$ cat src/rtl/sd_pkg.sv
// rtl/sd_pkg.sv - shared constants and state encoding for the SD data block receiver
package sd_pkg;

    localparam logic [15:0] CRC16_POLY = 16'h1021;
    localparam int          CRC_LEN    = 16;

    localparam logic        BUS_1BIT   = 1'b0;
    localparam logic        BUS_4BIT   = 1'b1;

    typedef enum logic [2:0] {
        S_IDLE,
        S_WAIT_START,
        S_DATA,
        S_CRC,
        S_END
    } rx_state_t;

endpackage

$ cat src/rtl/sd_crc16.sv
// rtl/sd_crc16.sv - serial CRC16 (x^16+x^12+x^5+1, init 0), one bit per enabled clk
module sd_crc16
    import sd_pkg::*;
(
    input  logic        clk,
    input  logic        reset,
    input  logic        clear,
    input  logic        enable,
    input  logic        bit_in,
    output logic [15:0] crc
);

    logic feedback;

    assign feedback = bit_in ^ crc[15];

    always_ff @(posedge clk or posedge reset) begin
        if (reset) begin
            crc <= '0;
        end else if (clear) begin
            crc <= '0;
        end else if (enable) begin
            crc <= {crc[14:0], 1'b0} ^ (feedback ? CRC16_POLY : 16'h0000);
        end
    end

endmodule

$ cat src/rtl/sd_data_block_rx.sv
// rtl/sd_data_block_rx.sv - SD DAT-line block receiver with per-line CRC16 check and byte FIFO
module sd_data_block_rx
    import sd_pkg::*;
#(
    parameter int DATA_LINES      = 4,
    parameter int MAX_BLOCK_BYTES = 512,
    parameter int FIFO_DEPTH      = 16,
    parameter int TIMEOUT_W       = 20
) (
    input  logic                  clk,
    input  logic                  reset,
    input  logic                  sd_clk_rise,
    input  logic [DATA_LINES-1:0] dat_in,
    input  logic                  wide_bus,
    input  logic                  start,
    input  logic [9:0]            block_len,
    input  logic [TIMEOUT_W-1:0]  timeout,
    output logic                  busy,
    output logic                  done,
    output logic                  crc_err,
    output logic                  timeout_err,
    output logic                  overflow_err,
    output logic                  clk_stop_req,
    output logic [7:0]            byte_data,
    output logic                  byte_valid,
    input  logic                  byte_ready
);

    localparam int               PTR_W   = $clog2(FIFO_DEPTH);
    localparam int               CNT_W   = PTR_W + 1;
    localparam logic [CNT_W-1:0] DEPTH_C = CNT_W'(FIFO_DEPTH);
    localparam logic [9:0]       MAX_LEN = 10'(MAX_BLOCK_BYTES);

    rx_state_t state, state_nxt;
    logic start_acc, done_set, timeout_set, crc_set;

    logic                 wide_q, wide_mode;
    logic [9:0]           len_q;
    logic [TIMEOUT_W-1:0] timeout_q, to_cnt, to_cnt_inc;
    logic                 to_hit;
    logic [2:0]           bit_cnt;
    logic [9:0]           byte_cnt;
    logic [3:0]           crc_cnt;
    logic [6:0]           shift_q;
    logic [7:0]           shift_nxt;
    logic                 byte_last;
    logic                 push_pend;
    logic [7:0]           push_data;

    logic [3:0]  dat4, line_used, line_bad;
    logic [15:0] crc_calc [4];
    logic [15:0] crc_rx   [4];
    logic        crc_en;

    logic [7:0]       mem [FIFO_DEPTH];
    logic [PTR_W-1:0] wr_ptr, rd_ptr;
    logic [CNT_W-1:0] fifo_cnt, fifo_cnt_nxt;
    logic             full, pop, push_ok, drop;

    // Absent lines read as idle-high so the rest of the logic is width independent.
    always_comb begin
        dat4                   = 4'hF;
        dat4[DATA_LINES-1:0]   = dat_in;
    end

    assign wide_mode  = (wide_q == BUS_4BIT);
    assign line_used  = wide_mode ? 4'hF : 4'h1;
    assign byte_last  = wide_mode ? bit_cnt[0] : (bit_cnt == 3'd7);
    assign shift_nxt  = wide_mode ? {shift_q[3:0], dat4} : {shift_q[6:0], dat4[0]};
    assign to_cnt_inc = to_cnt + 1'b1;
    assign to_hit     = (to_cnt_inc == timeout_q);
    assign crc_en     = (state == S_DATA) && sd_clk_rise;
    assign busy       = (state != S_IDLE);

    always_comb begin
        line_bad = '0;
        for (int i = 0; i < 4; i++) begin
            line_bad[i] = line_used[i] && ((crc_rx[i] != crc_calc[i]) || !dat4[i]);
        end
    end

    for (genvar i = 0; i < 4; i++) begin : g_line
        if (i < DATA_LINES) begin : g_crc
            sd_crc16 u_crc16 (
                .clk    (clk),
                .reset  (reset),
                .clear  (start_acc),
                .enable (crc_en && line_used[i]),
                .bit_in (dat4[i]),
                .crc    (crc_calc[i])
            );
        end else begin : g_none
            assign crc_calc[i] = '0;
        end
    end

    always_ff @(posedge clk or posedge reset) begin
        if (reset) begin
            state <= S_IDLE;
        end else begin
            state <= state_nxt;
        end
    end

    always_comb begin
        state_nxt   = state;
        start_acc   = 1'b0;
        done_set    = 1'b0;
        timeout_set = 1'b0;
        crc_set     = 1'b0;
        case (state)
            S_IDLE: begin
                if (start) begin
                    start_acc = 1'b1;
                    state_nxt = S_WAIT_START;
                end
            end
            S_WAIT_START: begin
                if (sd_clk_rise) begin
                    if (!dat4[0]) begin
                        state_nxt = S_DATA;
                    end else if (to_hit) begin
                        timeout_set = 1'b1;
                        done_set    = 1'b1;
                        state_nxt   = S_IDLE;
                    end
                end
            end
            S_DATA: begin
                if (sd_clk_rise && byte_last && (byte_cnt == len_q - 10'd1)) begin
                    state_nxt = S_CRC;
                end
            end
            S_CRC: begin
                if (sd_clk_rise && (crc_cnt == 4'(CRC_LEN - 1))) begin
                    state_nxt = S_END;
                end
            end
            S_END: begin
                if (sd_clk_rise) begin
                    crc_set   = |line_bad;
                    done_set  = 1'b1;
                    state_nxt = S_IDLE;
                end
            end
            default: state_nxt = S_IDLE;
        endcase
    end

    always_ff @(posedge clk or posedge reset) begin
        if (reset) begin
            wide_q    <= BUS_1BIT;
            len_q     <= '0;
            timeout_q <= '0;
            to_cnt    <= '0;
            bit_cnt   <= '0;
            byte_cnt  <= '0;
            crc_cnt   <= '0;
            shift_q   <= '0;
            push_pend <= 1'b0;
            push_data <= '0;
            for (int i = 0; i < 4; i++) begin
                crc_rx[i] <= '0;
            end
        end else begin
            push_pend <= 1'b0;
            if (start_acc) begin
                wide_q    <= (DATA_LINES == 4) ? wide_bus : BUS_1BIT;
                len_q     <= (block_len == 10'd0) ? MAX_LEN : block_len;
                timeout_q <= timeout;
                to_cnt    <= '0;
                bit_cnt   <= '0;
                byte_cnt  <= '0;
                crc_cnt   <= '0;
            end
            if (sd_clk_rise) begin
                case (state)
                    S_WAIT_START: to_cnt <= to_cnt_inc;
                    S_DATA: begin
                        shift_q <= shift_nxt[6:0];
                        if (byte_last) begin
                            bit_cnt   <= '0;
                            byte_cnt  <= byte_cnt + 10'd1;
                            push_pend <= 1'b1;
                            push_data <= shift_nxt;
                        end else begin
                            bit_cnt <= bit_cnt + 3'd1;
                        end
                    end
                    S_CRC: begin
                        crc_cnt <= crc_cnt + 4'd1;
                        for (int i = 0; i < 4; i++) begin
                            crc_rx[i] <= {crc_rx[i][14:0], dat4[i]};
                        end
                    end
                    default: ;
                endcase
            end
        end
    end

    // A push into a full FIFO still lands when the head is popped in the same clk.
    assign byte_valid   = (fifo_cnt != '0);
    assign byte_data    = byte_valid ? mem[rd_ptr] : 8'h00;
    assign full         = (fifo_cnt == DEPTH_C);
    assign pop          = byte_valid && byte_ready;
    assign push_ok      = push_pend && (!full || pop);
    assign drop         = push_pend && full && !pop;
    assign fifo_cnt_nxt = fifo_cnt + CNT_W'(push_ok) - CNT_W'(pop);

    always_ff @(posedge clk) begin
        if (push_ok) begin
            mem[wr_ptr] <= push_data;
        end
    end

    always_ff @(posedge clk or posedge reset) begin
        if (reset) begin
            wr_ptr       <= '0;
            rd_ptr       <= '0;
            fifo_cnt     <= '0;
            clk_stop_req <= 1'b0;
        end else begin
            if (push_ok) begin
                wr_ptr <= wr_ptr + 1'b1;
            end
            if (pop) begin
                rd_ptr <= rd_ptr + 1'b1;
            end
            fifo_cnt     <= fifo_cnt_nxt;
            clk_stop_req <= (state_nxt == S_DATA) && ((DEPTH_C - fifo_cnt_nxt) < CNT_W'(2));
        end
    end

    always_ff @(posedge clk or posedge reset) begin
        if (reset) begin
            done         <= 1'b0;
            crc_err      <= 1'b0;
            timeout_err  <= 1'b0;
            overflow_err <= 1'b0;
        end else begin
            done <= done_set;
            if (start_acc) begin
                crc_err      <= 1'b0;
                timeout_err  <= 1'b0;
                overflow_err <= 1'b0;
            end else begin
                if (crc_set) begin
                    crc_err <= 1'b1;
                end
                if (timeout_set) begin
                    timeout_err <= 1'b1;
                end
                if (drop) begin
                    overflow_err <= 1'b1;
                end
            end
        end
    end

endmodule

$ cat config.mk
export PLATFORM = asap7
export DESIGN_NAME = sd_data_block_rx
export DESIGN_NICKNAME = d
export VERILOG_FILES = /design/src/rtl/sd_pkg.sv /design/src/rtl/sd_crc16.sv /design/src/rtl/sd_data_block_rx.sv
export SDC_FILE = /design/constraint.sdc
export NUM_CORES = 1
export LEC_CHECK = 0
export BUFFER_PORTS_ARGS = -buffer_cell BUFx2_ASAP7_75t_R
export CELL_PAD_IN_SITES_DETAIL_PLACEMENT = 1
export CELL_PAD_IN_SITES_GLOBAL_PLACEMENT = 1
export CORE_MARGIN = 1
export CORE_UTILIZATION = 40
export CORNER = BC
export CTS_BUF_LIST = BUFx2_ASAP7_75t_R BUFx4_ASAP7_75t_R BUFx8_ASAP7_75t_R
export DETAILED_ROUTE_END_ITERATION = 8
export GPL_TIMING_DRIVEN = 0
export PLACE_DENSITY_LB_ADDON = 0.1
export SLEW_MARGIN = 0
export SYNTH_ARGS = -nofsm -noshare
export SYNTH_HDL_FRONTEND = slang
export SYNTH_SLANG_ARGS = --single-unit
$ cat constraint.sdc
# times in ps, capacitances in fF
create_clock -name clk -period 810 [get_ports clk]
set_clock_uncertainty 10 [all_clocks]
set_input_delay 121.5 -clock clk [delete_from_list [all_inputs] [get_ports clk]]
set_output_delay 121.5 -clock clk [all_outputs]
set_load 5 [all_outputs]
# Yosys cells after proc, flatten, opt, wreduce, memory -nomap -nowiden

Memories as Yosys holds them, arrays and structs flattened.
Index checks and enable logic that the tools add are counted.

Bits in registers: 233
Bits in writable memories: 128
Output and inout port bits: 15
Word-level logic and storage cells: 164
Memories kept: 1

Add/subtract/negate cells: 10
Magnitude comparators: 1
Equality and inequality tests: 14
Mux-type cells: 60
Bitwise operators: 8
Reduce and logical (&&, ||, !) cells: 43

Memory list:

| memory | depth | bits a word | rd ports | clocked after memory_dff | wr ports | line                   | RTL |
|---|---|---|---|---|---|---|---|
| mem    | 16    | 8           | 1        | 0                        | 1        | sd_data_block_rx.sv:55 | `logic [7:0] mem [FIFO_DEPTH];` |

Operator list:

| cell                  | number |
|---|---|
| $mux 16               | 8 |
| $ne 16x16->1          | 4 |
| $xor 16x16->16        | 4 |
| $mux 20               | 3 |
| $mux 13               | 4 |
| $mux 10               | 5 |
| $mux 3                | 11 |
| $mux 1                | 21 |
| $add 20x1->20 const B | 1 |
| $eq 20x20->1          | 1 |
| $logic_and 1x1->1     | 17 |
| $mux 4                | 4 |
| $mux 8                | 2 |
| $pmux 3 s5            | 1 |
| $reduce_bool 2->1     | 7 |
| $add 4x1->4 const B   | 3 |
| $add 10x1->10 const B | 1 |
| $eq 10x10->1          | 1 |
| $logic_not 10->1      | 1 |
| $sub 10x1->10 const B | 1 |
| $eq 3x2->1 const B    | 3 |
| $eq 3x3->1 const B    | 2 |
| $logic_not 1->1       | 6 |
| $add 5x1->5           | 1 |
| other kinds (16)      | 24 |

# Depth between registers and ports, before layout

Depth in word-level cells: 9
Mapped depth: 14
Mapped depth without buffers: 12

# Modules after synthesis

A second synthesis with hierarchy kept.

Cells, all modules: 1,942
Area, all modules: 275.154 µm²

By module, submodules not included:

| module           | times used | cells an instance | area each (µm²) | sequential area each (µm²) |
|---|---|---|---|---|
| sd_data_block_rx | 1          | 1,630             | 229.548         | 101.389 |
| sd_crc16         | 4          | 78                | 11.402          | 6.065 |

# Worst setup path after synthesis

Ideal clock, no wire load.

Path kind: input -> register
From: in byte_ready
To: reg clk_stop_req
Setup time: 14.7 ps
Arrival time: 341.7 ps
Path slack: 443.6 ps
Stages on the path: 13
Path buffers: 1
Cell sequence: INVx1 -> OR3x1 -> BUFx2 -> OA21x2 -> NOR2x1 -> FAx1 -> OR4x1 -> OA21x2 -> XNOR2x2 -> OR3x1 -> NOR3x1 -> OA21x2 -> OA21x2

Word-level cells in the longest chain between the ends: 8

RTL lines:

| item                  | line                    | RTL |
|---|---|---|
| from (decl)           | sd_data_block_rx.sv:26  | `input logic byte_ready` |
| $logic_and 1x1->1 (*) | sd_data_block_rx.sv:206 | `assign pop = byte_valid && byte_ready;` |
| $logic_or 1x1->1      | sd_data_block_rx.sv:207 | `assign push_ok = push_pend && (!full \|\| pop);` |
| $logic_and 1x1->1     | sd_data_block_rx.sv:207 |  |
| $add 5x1->5           | sd_data_block_rx.sv:209 | `assign fifo_cnt_nxt = fifo_cnt + CNT_W'(push_ok) - CNT_W'(pop);` |
| $sub 5x1->5 (*)       | sd_data_block_rx.sv:209 |  |
| $sub 5x5->5 (*)       | sd_data_block_rx.sv:231 | `clk_stop_req <= (state_nxt == S_DATA) && ((DEPTH_C - fifo_cnt_nxt) < CNT_W'(2));` |
| $lt 5x2->1 (*)        | sd_data_block_rx.sv:231 |  |
| $logic_and 1x1->1 (*) | sd_data_block_rx.sv:231 |  |
| to (signal assigned)  | sd_data_block_rx.sv:231 |  |
| to (decl)             | sd_data_block_rx.sv:23  | `output logic clk_stop_req,` |

Every way passes the cells marked *; elsewhere a longest branch is shown, timed or not.
A chain may end at the register's enable or synchronous reset.

# Final worst setup path

From: reg rd_ptr[0]
To: out byte_data[4]

Word-level cells in the longest chain between the ends: 2

RTL lines:

| item                   | line                    | RTL |
|---|---|---|
| from (decl)            | sd_data_block_rx.sv:56  | `logic [PTR_W-1:0] wr_ptr, rd_ptr;` |
| from (signal assigned) | sd_data_block_rx.sv:228 | `rd_ptr <= rd_ptr + 1'b1;` |
| $mem_v2 16x8           | n/a                     |  |
| $mux 8                 | sd_data_block_rx.sv:204 | `assign byte_data = byte_valid ? mem[rd_ptr] : 8'h00;` |
| to (decl)              | sd_data_block_rx.sv:24  | `output logic [7:0] byte_data,` |

No other way between the ends.

==> impl_metrics.ini <==
[clock_network]
clkTransAtPathRegs_ps = 12
root_buffer = BUFx8
cts_inserted_buffers = 45
post-cts-setup-buffers = 0
clkSinkCount = 361
clock_path_buffers = 3
cts_tree = built
clk_latency_ps = 66
cts.repair.resized = 0
htree_levels = 2
postCtsHoldBufs = 0

[drt]
finalWirelength_um = 6580
drc = 0
routed.top_layer = M5
wl_m4_um = 354
dr_total_vias = 18300
via_per_inst = 7.46
drt_pass1_iterations = 4
wl_m2_um = 2690
wl_m3_um = 3400
final_antenna_net_count = 0
drt_iter0_drc = 375
wl_per_cell_um = 2.68

[worst_setup_path]
rrSetupSlack_ps = 439
cp-start-kind = flop
crit_fanout = 10
crit_required_ps = 679
worstPathArrival_ps = 299
r2r_cells = 14
crit_type = flop to output port
r2r-end = clk_stop_req
endpoint_kind = output port
rr_startpoint = fifo_cnt[1]

[global_routing]
grt_max_degree = 56
gr-usage-all-layers_pct = 9.91
grt_pass1_wl_um = 9970
grt_pass1_vias = 17400
overflow = 0

[die]
initial_core_util_pct = 40.3
die_h_um = 28.1
die-width_um = 28.1
io_pins = 55
rows = 96
die_area_um2 = 788
core_um2 = 675

[timing]
final.setup.worst_slack_ps = 380
drv_slew = 0
relSlewSlack_pct = 55.6
setup_viol = 0
hold_viol = 0
setup_tns_ps = 0
rsz0062_at_grt = no
max_freq_mhz = 2320
worstMarginPinSlew_ps = 142
fin_crit_ps = 430
finalCritPeriodShare_pct = 53.1

[worst_hold_path]
worstHoldPathCells = 1
min_from = mem[2][5]
hold_end = mem[2][5]
hp-class = flop to flop

[cells_and_area]
final_util_pct = 45.4
ff_latch_area_um2 = 126
final_cell_mix = 233 x DFFASRHQNx1, 233 x TIEHIx1, 194 x BUFx2
nFillCells = 4195
multi_input_area_um2 = 129
diodes = 0
final_layout_size_suffix_gt1_share_pct = 30.3
nNetsFinal = 2224
areaGrowthSynthToFinish_pct = 12.5

[placed_design]
portBuffers = 53
dp_hpwl_um = 4800
dp_slack_ps = 408
place_congestion = 0.577

[logic_synthesis]
synth_flop_cell = DFFASRHQNx1
ys_warn_count = 1
ys_top_cells_by_area = DFFASRHQNx1 32%, DFFHQNx1 14%, AOI21x1 7.4%
ys_ff_latch = 361
async_flop_share_pct = 64.5
synth_top_area_cell = DFFASRHQNx1
syn_area_um2 = 272
ys_seq_area_share_pct = 46.2
netlist.area_leader.share_pct = 32.5
syn_area_per_cell_um2 = 0.147
synth_cell_types = 45
synthCells = 1847

[run_status]
status = completed

[power]
max-vdd-ir-drop_mv = 3.20
p_leak_nw = 173
power_density_nw_per_um2 = 10800

[job]
max-cap-violations = 0
[how the worst max path moves through the flow]
stage                   end        from  slack [ps]  cells past startpoint
3_5_place_dp   clk_stop_req  byte_ready         408                     14
5_1_grt        byte_data[2]   rd_ptr[0]         364                      7
3_3_place_gp     to_cnt[10]       reset          39                      2
2_1_floorplan    bit_cnt[0]       reset         236                      1
4_1_cts        byte_data[4]   rd_ptr[0]         373                      7
6_report       byte_data[4]   rd_ptr[0]         380                      7
[power breakdown]
part           switching, mW  internal (mW)  total [mW]
registers              0.234          0.988        1.22
clock network          0.257          0.346       0.603
logic                  0.755          0.737        1.49
total                   1.25           2.07        3.32
[cells by family after synthesis]
kind of cell,Yosys count,share of synthesized area [%]
buf+inv,284,6.23
other cells,1,0.0161
fa+ha+maj,1,0.0750
flops,361,46.2
simple gates,581,19.5
compound gates,513,21.8
xor+xnor,106,6.26
[through the flow]
stage	std cells	instance area [um2]	total power, mW	hold slack [ps]
6_report	2457	306	3.32	26.3
5_1_grt	2457	306	3.42	27.0
4_1_cts	2457	306	3.33	26.5
3_5_place_dp	2377	294	2.73	26.2
3_3_place_gp	2373	293	2.73	25.9
2_1_floorplan	2079	282	2.49	25.2
[state kept, by name, indices dropped and copies added, names as in the netlist]
name,flops
shift_q,7
wide_mode,1
bit_cnt,3
crc_cnt,4
timeout_q,20
timeout_err,1
rd_ptr,4
wr_ptr,4
state,3
clk_stop_req,1
done,1
push_pend,1
mem,128
crc_rx,64
g_line.g_crc.u_crc16.crc,64
push_data,8
overflow_err,1
len_q,10
fifo_cnt,5
to_cnt,20
crc_err,1
byte_cnt,10
[synth_stat cells, types with 4 or more instances]
cell / instances
AND4x1: 20
AO221x1: 4
BUFx3: 4
NAND2x1: 154
NOR2x1: 22
DFFHQNx1: 128
NAND3x1: 4
OR2x2: 23
OAI22x1: 49
OAI21x1: 31
AOI211x1: 6
BUFx6f: 4
INVx1: 145
OR3x1: 79
AND2x2: 75
OA211x2: 74
XOR2x2: 20
AND3x1: 160
AO32x1: 9
XNOR2x2: 84
OA21x2: 104
AOI21x1: 173
DFFASRHQNx1: 233
OR4x1: 18
NOR3x1: 8
BUFx2: 128
AND5x1: 10
AO21x1: 51
[critical path: stages, from the launching register on]
cell and delay, ps:
DFFASRHQNx1 61, INVx1 25, BUFx2 30, OA211x2 34
OR3x1 24, AND3x1 17, OA21x2 18, BUFx2 19
[metal layers]
| layer | vias up | track usage, % |
|---|---|---|
| M1 | 6779 | - |
| M2 | 10800 | 23.4 |
| M3 | 645 | 21.3 |
| M4 | 127 | 1.77 |
| M5 | 0 | 1.75 |
| M6 | 0 | 0 |
| M7 | - | 0 |
[layout make-up]
cell class                 count  share of cell area, %
tie                          233                   3.33
sequential                   361                   41.0
timing repair buffer          57                   1.68
buffer                       139                   3.47
clock buffer                  71                   3.62
clock inverter                 9                  0.210
inverter                     145                   2.08
multi-input combinational   1201                   42.3
tap                          241                   2.30
Power figures use the tool's default switching activity.
